==> src/rtl/data_unpacker_pkg.sv <==
// Unpack-mode codes shared with the trace data packer, plus the FSM state type
// and the helper that turns a firmware mode byte into a slice length.
package data_unpacker_pkg;

   typedef enum logic [7:0] {
      MODE_N = 8'd0,
      MODE_M = 8'd1,
      MODE_1 = 8'd2
   } unpack_mode_e;

   typedef enum logic {
      EMPTY = 1'b0,
      DRAIN = 1'b1
   } unpack_state_e;

   // A length of 0 marks an unknown mode byte: such vectors are consumed and dropped.
   function automatic int mode_to_len(input logic [7:0] mode, input int n, input int m);
      int len;
      case (mode)
         MODE_N:  len = n;
         MODE_M:  len = m;
         MODE_1:  len = 1;
         default: len = 0;
      endcase
      return len;
   endfunction

endpackage

==> src/rtl/data_unpacker_slice_mux.sv <==
// Selects the current slice out of the aligned buffer: elements ptr..ptr+count-1
// land at indices 0..count-1 and every index above the slice reads as zero.
module unpack_slice_mux
   import data_unpacker_pkg::*;
#(
   parameter int N          = 8,
   parameter int DATA_WIDTH = 32,
   parameter int CW         = $clog2(N) + 1
) (
   input  logic [N-1:0][DATA_WIDTH-1:0] slice_buf,
   input  logic [CW-1:0]                ptr,
   input  logic [CW-1:0]                count,
   output logic [N-1:0][DATA_WIDTH-1:0] vector_out
);

   logic [N-1:0][DATA_WIDTH-1:0] shifted;

   always_comb begin
      shifted    = slice_buf >> (int'(ptr) * DATA_WIDTH);
      vector_out = '0;
      for (int i = 0; i < N; i++) begin
         if (i < int'(count)) begin
            vector_out[i] = shifted[i];
         end
      end
   end

endmodule

==> src/rtl/data_unpacker.sv <==
// Trace data unpacker: accepts packed N-wide vectors and replays them as slices of
// N, M or 1 elements (oldest first), with the slice width chosen per chain by firmware.
module data_unpacker
   import data_unpacker_pkg::*;
#(
   parameter int N                  = 8,
   parameter int M                  = 2,
   parameter int DATA_WIDTH         = 32,
   parameter int MAX_CHAINS         = 4,
   parameter int PERSONAL_CONFIG_ID = 0,
   parameter logic [0:MAX_CHAINS-1][7:0] INITIAL_FIRMWARE = '0,
   localparam int CW = $clog2(N) + 1,
   localparam int IW = (MAX_CHAINS > 1) ? $clog2(MAX_CHAINS) : 1
) (
   input  logic                         clk,
   input  logic                         rst_n,
   input  logic                         tracing,
   input  logic [7:0]                   configId,
   input  logic [7:0]                   configData,
   input  logic                         valid_in,
   output logic                         ready_out,
   input  logic [N-1:0][DATA_WIDTH-1:0] vector_in,
   input  logic [CW-1:0]                count_in,
   input  logic [IW-1:0]                chainId_in,
   output logic                         valid_out,
   input  logic                         ready_in,
   output logic [N-1:0][DATA_WIDTH-1:0] vector_out,
   output logic [CW-1:0]                count_out,
   output logic                         last_out
);

   unpack_state_e state_q, state_d;

   logic [N-1:0][DATA_WIDTH-1:0] buf_q;
   logic [N-1:0][DATA_WIDTH-1:0] aligned;
   logic [CW-1:0]                ptr_q, rem_q, len_q;
   logic [CW-1:0]                cnt_in, new_len, slice_len;
   logic [0:MAX_CHAINS-1][7:0]   firmware_q;
   logic [7:0]                   byte_counter_q;
   logic                         accept, handshake, is_last;

   // Input alignment: the valid top elements are shifted down to index 0 and the
   // slice length for the producing chain is looked up so it can be latched.
   always_comb begin
      if (count_in == '0 || count_in > CW'(N)) begin
         cnt_in = CW'(N);
      end else begin
         cnt_in = count_in;
      end
      aligned = vector_in >> ((N - int'(cnt_in)) * DATA_WIDTH);
      new_len = '0;
      if (int'(chainId_in) < MAX_CHAINS) begin
         new_len = CW'(mode_to_len(firmware_q[chainId_in], N, M));
      end
   end

   always_ff @(posedge clk or negedge rst_n) begin
      if (!rst_n) begin
         state_q <= EMPTY;
      end else begin
         state_q <= state_d;
      end
   end

   // Next state and handshake outputs; a final slice handshake may coincide with
   // a new accept so consecutive vectors stream without a bubble.
   always_comb begin
      state_d   = state_q;
      valid_out = (state_q == DRAIN);
      slice_len = (len_q < rem_q) ? len_q : rem_q;
      is_last   = (rem_q <= len_q);
      count_out = valid_out ? slice_len : '0;
      last_out  = valid_out & is_last;
      handshake = valid_out & ready_in;
      ready_out = rst_n & tracing & ((state_q == EMPTY) | (handshake & last_out));
      accept    = valid_in & ready_out;
      if (accept) begin
         state_d = (new_len == '0) ? EMPTY : DRAIN;
      end else if (handshake && is_last) begin
         state_d = EMPTY;
      end
   end

   always_ff @(posedge clk or negedge rst_n) begin
      if (!rst_n) begin
         buf_q <= '0;
         ptr_q <= '0;
         rem_q <= '0;
         len_q <= '0;
      end else if (accept) begin
         buf_q <= aligned;
         ptr_q <= '0;
         rem_q <= cnt_in;
         len_q <= new_len;
      end else if (handshake && !is_last) begin
         ptr_q <= ptr_q + len_q;
         rem_q <= rem_q - len_q;
      end
   end

   // Firmware bytes stream in over the shared config bus while tracing is low;
   // any other configId rewinds the byte counter for the next write burst.
   always_ff @(posedge clk or negedge rst_n) begin
      if (!rst_n) begin
         firmware_q     <= INITIAL_FIRMWARE;
         byte_counter_q <= '0;
      end else if (!tracing) begin
         if (configId == 8'(PERSONAL_CONFIG_ID)) begin
            if (int'(byte_counter_q) < MAX_CHAINS) begin
               firmware_q[byte_counter_q[IW-1:0]] <= configData;
            end
            if (byte_counter_q != 8'hFF) begin
               byte_counter_q <= byte_counter_q + 8'd1;
            end
         end else begin
            byte_counter_q <= '0;
         end
      end
   end

   unpack_slice_mux #(
      .N         (N),
      .DATA_WIDTH(DATA_WIDTH),
      .CW        (CW)
   ) u_slice_mux (
      .slice_buf (buf_q),
      .ptr       (ptr_q),
      .count     (count_out),
      .vector_out(vector_out)
   );

endmodule

==> config.mk <==
export PLATFORM = ihp-sg13g2
export DESIGN_NAME = data_unpacker
export DESIGN_NICKNAME = d
export VERILOG_FILES = /design/src/rtl/data_unpacker_pkg.sv /design/src/rtl/data_unpacker_slice_mux.sv /design/src/rtl/data_unpacker.sv
export SDC_FILE = /design/constraint.sdc
export NUM_CORES = 1
export LEC_CHECK = 0
export BUFFER_PORTS_ARGS = -buffer_cell sg13g2_buf_2
export CORE_MARGIN = 17
export CORE_UTILIZATION = 54
export CTS_CLUSTER_DIAMETER = 40
export DETAILED_ROUTE_END_ITERATION = 16
export HOLD_SLACK_MARGIN = 0.08
export PLACE_DENSITY = 0.85
export SKIP_LAST_GASP = 1
export SLEW_MARGIN = 20
export SYNTH_ARGS = -nofsm -noshare
export SYNTH_HDL_FRONTEND = slang
export SYNTH_HIERARCHICAL = 1
export SYNTH_SLANG_ARGS = --single-unit
==> constraint.sdc <==
create_clock -name clk -period 1.4 [get_ports clk]
set_input_delay 0.07 -clock clk [delete_from_list [all_inputs] [get_ports clk]]
set_output_delay 0.07 -clock clk [all_outputs]
set_load 0.02 [all_outputs]
## Yosys cells after proc, flatten, opt, wreduce, memory -nomap -nowiden

Index checks and enable logic that the tools add are counted.

- $add $sub $neg: 4
- Magnitude comparators: 15
- Eq/ne operators: 4
- Shifts and indexed selects: 2
- Muxes and demuxes: 27
- Bitwise gates (word level): 11
- Reduce and logical (&&, ||, !) cells: 13

Operators with widths:

| kind | number |
|---|---|
| 2-to-1 mux 32 bit | 8 |
| >> shifter 256 x 32 -> 256 bit | 1 |
| >> shifter 256 x 9 -> 256 bit | 1 |
| 2-to-1 mux 8 bit | 5 |
| bitwise mux 32 bit | 1 |
| 2-to-1 mux 4 bit | 7 |
| binary-select mux 8 bit (select 2 bit) | 1 |
| demux 8 bit (select 2 bit) | 1 |
| logical NOT 8 bit | 2 |
| less-than comparator 3 x 4 -> 1 bit, first input constant | 4 |
| case mux 4 bit (3 select lines) | 1 |
| adder 8 x 1 -> 8 bit, second input constant | 1 |
| equality test 8 x 1 -> 1 bit, second input constant | 1 |
| equality test 8 x 2 -> 1 bit, second input constant | 1 |
| logical NOT 4 bit | 2 |
| less-than comparator 1 x 4 -> 1 bit, first input constant | 2 |
| less-than comparator 2 x 4 -> 1 bit, first input constant | 2 |
| less-than comparator 8 x 3 -> 1 bit, second input constant | 1 |
| inequality test 8 bit, second input constant | 1 |
| AND 1 bit | 6 |
| >= comparator 3 bit, second input constant | 2 |
| NOT 2 -> 3 bit | 2 |
| subtractor 4 x 4 -> 5 bit, first input constant | 1 |
| adder 4 bit | 1 |
| 15 further kinds | 21 |

- Register bits: 309
- Bits of input ports: 283
- Output and inout bits: 263
- Logic and storage cells: 93

## Logic depth before layout (Yosys ltp)

Gate-level depths: netlist (run 1).

- Word-level depth: 9
- Depth in mapped cells: 14
- Depth with buffers taken out: 8

## By module

The synthesis (run 1) kept the hierarchy.

By module, submodules not included:

| module | times used | cells an instance | area each (µm²) | seq. area each (µm²) |
|---|---|---|---|---|
| data_unpacker | 1 | 2325 | 37676.6 | 15088.6 |
| unpack_slice_mux | 1 | 956 | 14033.7 | 0.0 |

## Worst setup path after synthesis (run 1)

Ideal clock, no wire load.

- Kind: register to output
- Start: reg rem_q[1]
- End: out vector_out[36] (netlist bit)
- Data arrival time: 1.788 ns
- Required time: 1.330 ns
- Slack: -0.458 ns
- Stages on the path, launching flop included: 14
- Path buffers: 5
- Cell sequence: dfrbpq_1 -> buf_4 -> nand2b_1 -> a221oi_1 -> buf_2 -> a21oi_2 -> nor2_1 -> and2_1 -> buf_4 -> nor3_1 -> or2_1 -> buf_1 -> buf_2 -> nor3_1

RTL lines:

| item | line | RTL |
|---|---|---|
| start: declaration | data_unpacker.sv:36 | `logic [CW-1:0] ptr_q, rem_q, len_q;` |
| start signal: assignment | data_unpacker.sv:93 | `rem_q <= cnt_in;` |
| start signal: assignment | data_unpacker.sv:97 | `rem_q <= rem_q - len_q;` |
| end: declaration | data_unpacker.sv:27 | `output logic [N-1:0][DATA_WIDTH-1:0] vector_out,` |

==> flow_summary.json, run 1 <==
{
  "cts_buffer_depth": 3,
  "synth_nets": 3564,
  "wl_um": 243000,
  "synth.most_common_cell": "mux2_1",
  "multi_input_area_um2": 31300,
  "rows": 81,
  "place_area_um2": 60400,
  "clkTransAtPathRegs_ns": 0.03,
  "n_fill_cell": 3654,
  "clock_latency_ns": 0.29,
  "synth_area_per_cell_um2": 15.8,
  "syn_to_final_growth_pct": 28.1,
  "yosysTopAreaCell": "dfrbpq_1",
  "slew_headroom_pct": 81.2,
  "cts_tree": "built",
  "cts_inserted_buffers": 52,
  "r2r-end": "buf_q[54]",
  "holdPathEnd": "rem_q[2]",
  "cp_data_required_time_ns": 1.33,
  "final-hold-violation-count": 0,
  "reg2reg_from": "len_q[1]",
  "yosysWarnings": 4,
  "core_um2": 94600,
  "period_share_pct": 158,
  "finalClockSkew_ns": 0.0203,
  "hp-start": "count_in[2]",
  "ys_types": 38,
  "endpoint_kind": "output pin",
  "htreeDepth": 3,
  "drive_gt1_share_pct": 27.0,
  "grt_max_degree": 9,
  "crit_path_max_fanout": 6,
  "drv_fanout": 0,
  "diodes": 0,
  "drc": 0,
  "die_x_um": 343,
  "fin_ws_ns": -0.807,
  "vias_per_cell": 8.90,
  "grtUsageTotal_pct": 23.9,
  "detail-route-antenna-nets": 0,
  "routedWlPerCell_um": 55.7,
  "holdPathStages": 4,
  "seqCellArea_um2": 15100,
  "antenna_found_initial": 0,
  "leakage_nw": 2520,
  "overflow": 0,
  "place.gp.congestion": 0.611,
  "power.density_nw_per_um2": 814,
  "first_iter_violations": 7171,
  "hp-class": "in -> reg",
  "ys.flop_type": "dfrbpq_1",
  "setup_violations": 563,
  "yosys-top-cells-area": "dfrbpq_1 (29%), mux2_1 (16%), mux4_1 (8.4%)",
  "ys_ff_latch": 308,
  "ir_drop_mv": 17.4,
  "final_nets": 4636,
  "vias": 38900,
  "status": "finished, violations left",
  "die-area_um2": 118000,
  "tightest_slew_ns": 0.472,
  "synth_common_cells": "mux2_1 (447), dfrbpq_1 (308), nand3_1 (301), a21oi_1 (292), o21ai_1 (284)",
  "critical_path_arrival_ns": 2.14,
  "hpwl_um": 152000,
  "reg2regPathDepth": 13,
  "violations": "negative setup slack",
  "rsz0062_at_grt": "true",
  "initial_core_util_pct": 54.6,
  "pin_count": 546,
  "fin_hold_ws_ns": 0.195,
  "critPathLaunch": "rem_q[1]",
  "r2r_slack_ns": -0.75,
  "io_buffers": 545,
  "yosysSeqAreaShare_pct": 29.2,
  "drv_slew": 0,
  "taps": 0,
  "period_minus_slack_ns": 2.21,
  "final_area_um2": 66200,
  "grt_pass1_vias": 34700,
  "finalPower_mw": 53.9,
  "syn_area_um2": 51700,
  "max_clock_freq_mhz": 453,
  "synth_cells": 3281,
  "crit_type": "reg -> out",
  "critPathLaunchType": "register",
  "grt_pass1_wl_um": 312000,
  "pre_cts_ws_ns": -0.506,
  "drt-pass1-iter-count": 6,
  "maxCapViolCount": 0,
  "cts-root-buf": "buf_16",
  "yosysTopAreaCellShare_pct": 29.2,
  "die_h_um": 343,
  "cts.sink_count": 308
}
## sequential cells by signal (all words and copies together) (netlist names)
signal          flops
firmware_q         32
rem_q               4
buf_q             256
valid_out           1
ptr_q               4
byte_counter_q      8
len_q               3
## power by group
part | switching [mW] | internal [mW] | total (mW)
combinational | 12.4 | 10.2 | 22.6
clock | 3.52 | 6.22 | 9.74
sequential | 4.80 | 16.8 | 21.6
total | 20.7 | 33.3 | 53.9
## worst max-delay path, cell delays in order (launching register included)
cell and delay (ns):
dfrbpq_2 0.19, nand2b_2 0.11, a221oi_1 0.14, buf_2 0.14
a21oi_2 0.13, nor2_2 0.10, and2_2 0.15, buf_8 0.10
or2_2 0.11, buf_8 0.10, buf_16 0.08, buf_8 0.07
and4_1 0.17, a21o_1 0.14, buf_8 0.10
## worst max-delay path by stage
stage / endpoint / slack [ns] / cells after the start
2_1_floorplan: vector_out[10] / -0.29 / 14
6_report: vector_out[105] / -0.81 / 14
4_1_cts: vector_out[169] / -0.64 / 12
3_3_place_gp: vector_out[55] / -0.28 / 11
5_1_grt: vector_out[166] / -0.94 / 14
3_5_place_dp: buf_q[215] / -0.51 / 12
## what timing repair did
item / in CTS / in global routing
endpoints found under the hold margin: 72 / 2
setup endpoints to repair: 527 / 567
setup buffers: 37 / 16
hold buffers: 45 / 2
pin swaps: 22 / 26
gates resized for setup: 127 / 77
## placed cells by master, fill, tap and decap left out, types with 40 or more instances in the layout
master and count:
a21o_1 56, a21oi_1 255, a21oi_2 41, a221oi_1 54, a22oi_1 193, and2_2 54, and3_1 70, buf_1 476
buf_16 72, buf_2 619, buf_4 52, buf_8 227, dfrbpq_1 307, dlygate4sd3_1 47, inv_1 93, mux2_1 447
mux4_1 114, nand2_1 53, nand2b_1 108, nand3_1 301, nor2_1 157, nor2_2 40, nor2b_1 87, o21ai_1 284
## stage by stage
stage          TNS, ns  instances  util [%]
3_5_place_dp    -99.59       4211      63.8
6_report       -319.87       4367      70.0
2_1_floorplan   -46.30       3281         -
4_1_cts        -217.58       4361      69.3
5_1_grt        -362.22       4367      70.0
3_3_place_gp    -47.35       4202      63.8
## layer usage
| metal | track usage, % | wire length [um] |
|---|---|---|
| Metal2 | 48.3 | 78800 |
| Metal5 | 1.31 | 7870 |
| Metal4 | 8.78 | 52900 |
| Metal3 | 38.9 | 104000 |
## cells by family (layout without fill, tap and decap cells)
logic type	count (synthesis)	count (layout)	synth area share, %
simple gates	1011	1011	17.8
compound gates	886	886	17.2
mux	561	561	24.1
buf+inv	510	1596	11.6
flops	308	308	29.2
xor+xnor	5	5	0.140
## area by class of cell
class	count	area share, %
clock buffers	60	4.08
multi-input cells	2463	47.3
repair buffers	1433	24.9
clock inverters	8	0.101
flip-flops and latches	308	22.8
inverters	95	0.805
Note: power is estimated with default switching activity, not from simulation.
==> run 2, diff against run 1 <==
- CORE_ASPECT_RATIO: default -> 0.5
==> run 2 against run 1 <==
Compared with the run above:
- the run still ends with negative setup slack unresolved
- core utilization up 2.8 points
- cell count up 0.14%
- sequential share of layout area down 0.75 points
- largest cell class unchanged
- highest routed layer unchanged
==> flow_summary.json, run 2 (synthesis gave the netlist of run 1 again) <==
{
  "power.density_nw_per_um2": 853,
  "period_minus_slack_ns": 2.27,
  "die_h_um": 253,
  "mostFrequentLayoutCells": "buf_2 (542), mux2_1 (447), buf_1 (435)",
  "first_iter_violations": 10000,
  "crit_path_max_fanout": 7,
  "routedWlPerCell_um": 62.7,
  "drv_fanout": 0,
  "fin_hold_ws_ns": 0.124,
  "wl_um": 274000,
  "syn_to_final_growth_pct": 32.5,
  "critical_path_buf_inv_count": 5,
  "cts_tree": "built",
  "die-area_um2": 119000,
  "leakage_nw": 2500,
  "holdPathStages": 4,
  "largest_register_ffs": 256,
  "path_cells": "nor2b_2, a221oi_1, buf_2, a21oi_2, mux2_1, nor2_2, buf_2, o21ai_1, a21oi_2, buf_8, buf_1, and2_2, buf_8",
  "finalClockSkew_ns": 0.0152,
  "hpwl_um": 167000,
  "top_register": "buf_q",
  "taps": 0,
  "crit_family": "buffers and inverters",
  "tightest_slew_ns": 0.478,
  "status": "finished, violations left",
  "grt_pass1_vias": 36400,
  "final_area_um2": 68500,
  "die_x_um": 472,
  "crit_type": "reg -> out",
  "period_share_pct": 162,
  "violations": "negative setup slack",
  "max_stage_delay_ns": 0.21,
  "endpoint_kind": "output pin",
  "grt_max_degree": 9,
  "fin_setup_tns_ns": -271.55,
  "grtUsageTotal_pct": 25.9,
  "io_buffers": 545,
  "htreeDepth": 3,
  "cp_data_required_time_ns": 1.33,
  "hp-class": "in -> reg",
  "critical_path_arrival_ns": 2.20,
  "vias": 42500,
  "critPathLaunchType": "register",
  "drc": 0,
  "setup_violations": 529,
  "cts-root-buf": "buf_16",
  "final-hold-violation-count": 0,
  "drive_gt1_share_pct": 28.9,
  "grt_pass1_wl_um": 341000,
  "maxCapViolCount": 0,
  "slew_headroom_pct": 80.9,
  "ir_drop_mv": 12.7,
  "cts_buffer_depth": 3,
  "detail-route-antenna-nets": 0,
  "fin_ws_ns": -0.868,
  "initial_core_util_pct": 54.9,
  "cp.depth": 13,
  "clock_latency_ns": 0.29,
  "core_um2": 94200,
  "clkTransAtPathRegs_ns": 0.03,
  "pin_count": 546,
  "cts.sink_count": 308,
  "vias_per_cell": 9.72,
  "reg2regPathDepth": 18,
  "rows": 57,
  "pre_cts_ws_ns": -0.332,
  "cts_inserted_buffers": 56,
  "final_nets": 4633,
  "max_clock_freq_mhz": 441,
  "drt-pass1-iter-count": 11,
  "cpMaxStageDelayCell": "dfrbpq_2",
  "antenna_found_initial": 1,
  "overflow": 0,
  "place.gp.congestion": 0.674,
  "layout_commonest_cell": "buf_2",
  "drv_slew": 0,
  "rsz0062_at_grt": "true",
  "place_area_um2": 60300,
  "top_regs": "buf_q: 256 flops, firmware_q: 32 flops, byte_counter_q: 8 flops"
}
## run 2: timing repair
item,4_1_cts,5_1_grt
endpoints found under the hold margin,61,0
setup buffers,75,27
hold buffers,37,0
pin swaps,34,33
endpoints found under the setup margin,529,533
resized for setup,262,153
## run 2: per-stage QoR
step	util [%]	power, mW	std cells
after detailed placement	64.0	38.9	4186
after global placement	63.9	37.8	4181
after CTS	71.2	52.0	4357
after global routing	72.8	57.6	4373
after floorplan	-	30.4	3281
final	72.8	58.5	4373
## run 2: cell type report
type,count,area (um2)
repair buffers,1426,18400
diodes,1,5.44
clock inverters,13,92.5
flip-flops and latches,308,15100
multi-input cells,2463,31400
fillers,3128,25700
clock buffers,67,2930
inverters,95,553
## run 2: metal layers
metal	wire [um]	up-vias	GRT usage, %
Metal4	68000	2634	10.9
Metal5	25900	-	4.63
Metal1	-	14500	-
Metal2	83200	18100	51.8
Metal3	97200	7305	38.1
## run 2: final timing paths
check / startpoint / to / slack, ns
min: tracing / byte_counter_q[4] / 0.12
max: rem_q[0] / vector_out[138] / -0.87
min reg2reg: firmware_q[5] / firmware_q[5] / 0.31
max reg2reg: rem_q[1] / rem_q[2] / -0.74
max in group asynchronous: rst_n / len_q[3] / 0.24
min in group asynchronous: rst_n / buf_q[169] / 0.34
## run 2: worst min-delay path, cell delays in order
cell,delay [ns]
buf_2,0.07
buf_1,0.12
a21oi_1,0.07
nor2_1,0.04
## run 2: report_power, final
part	internal, mW	switching [mW]
Combinational	11.4	13.9
Clock	6.75	3.73
Sequential	16.8	5.89
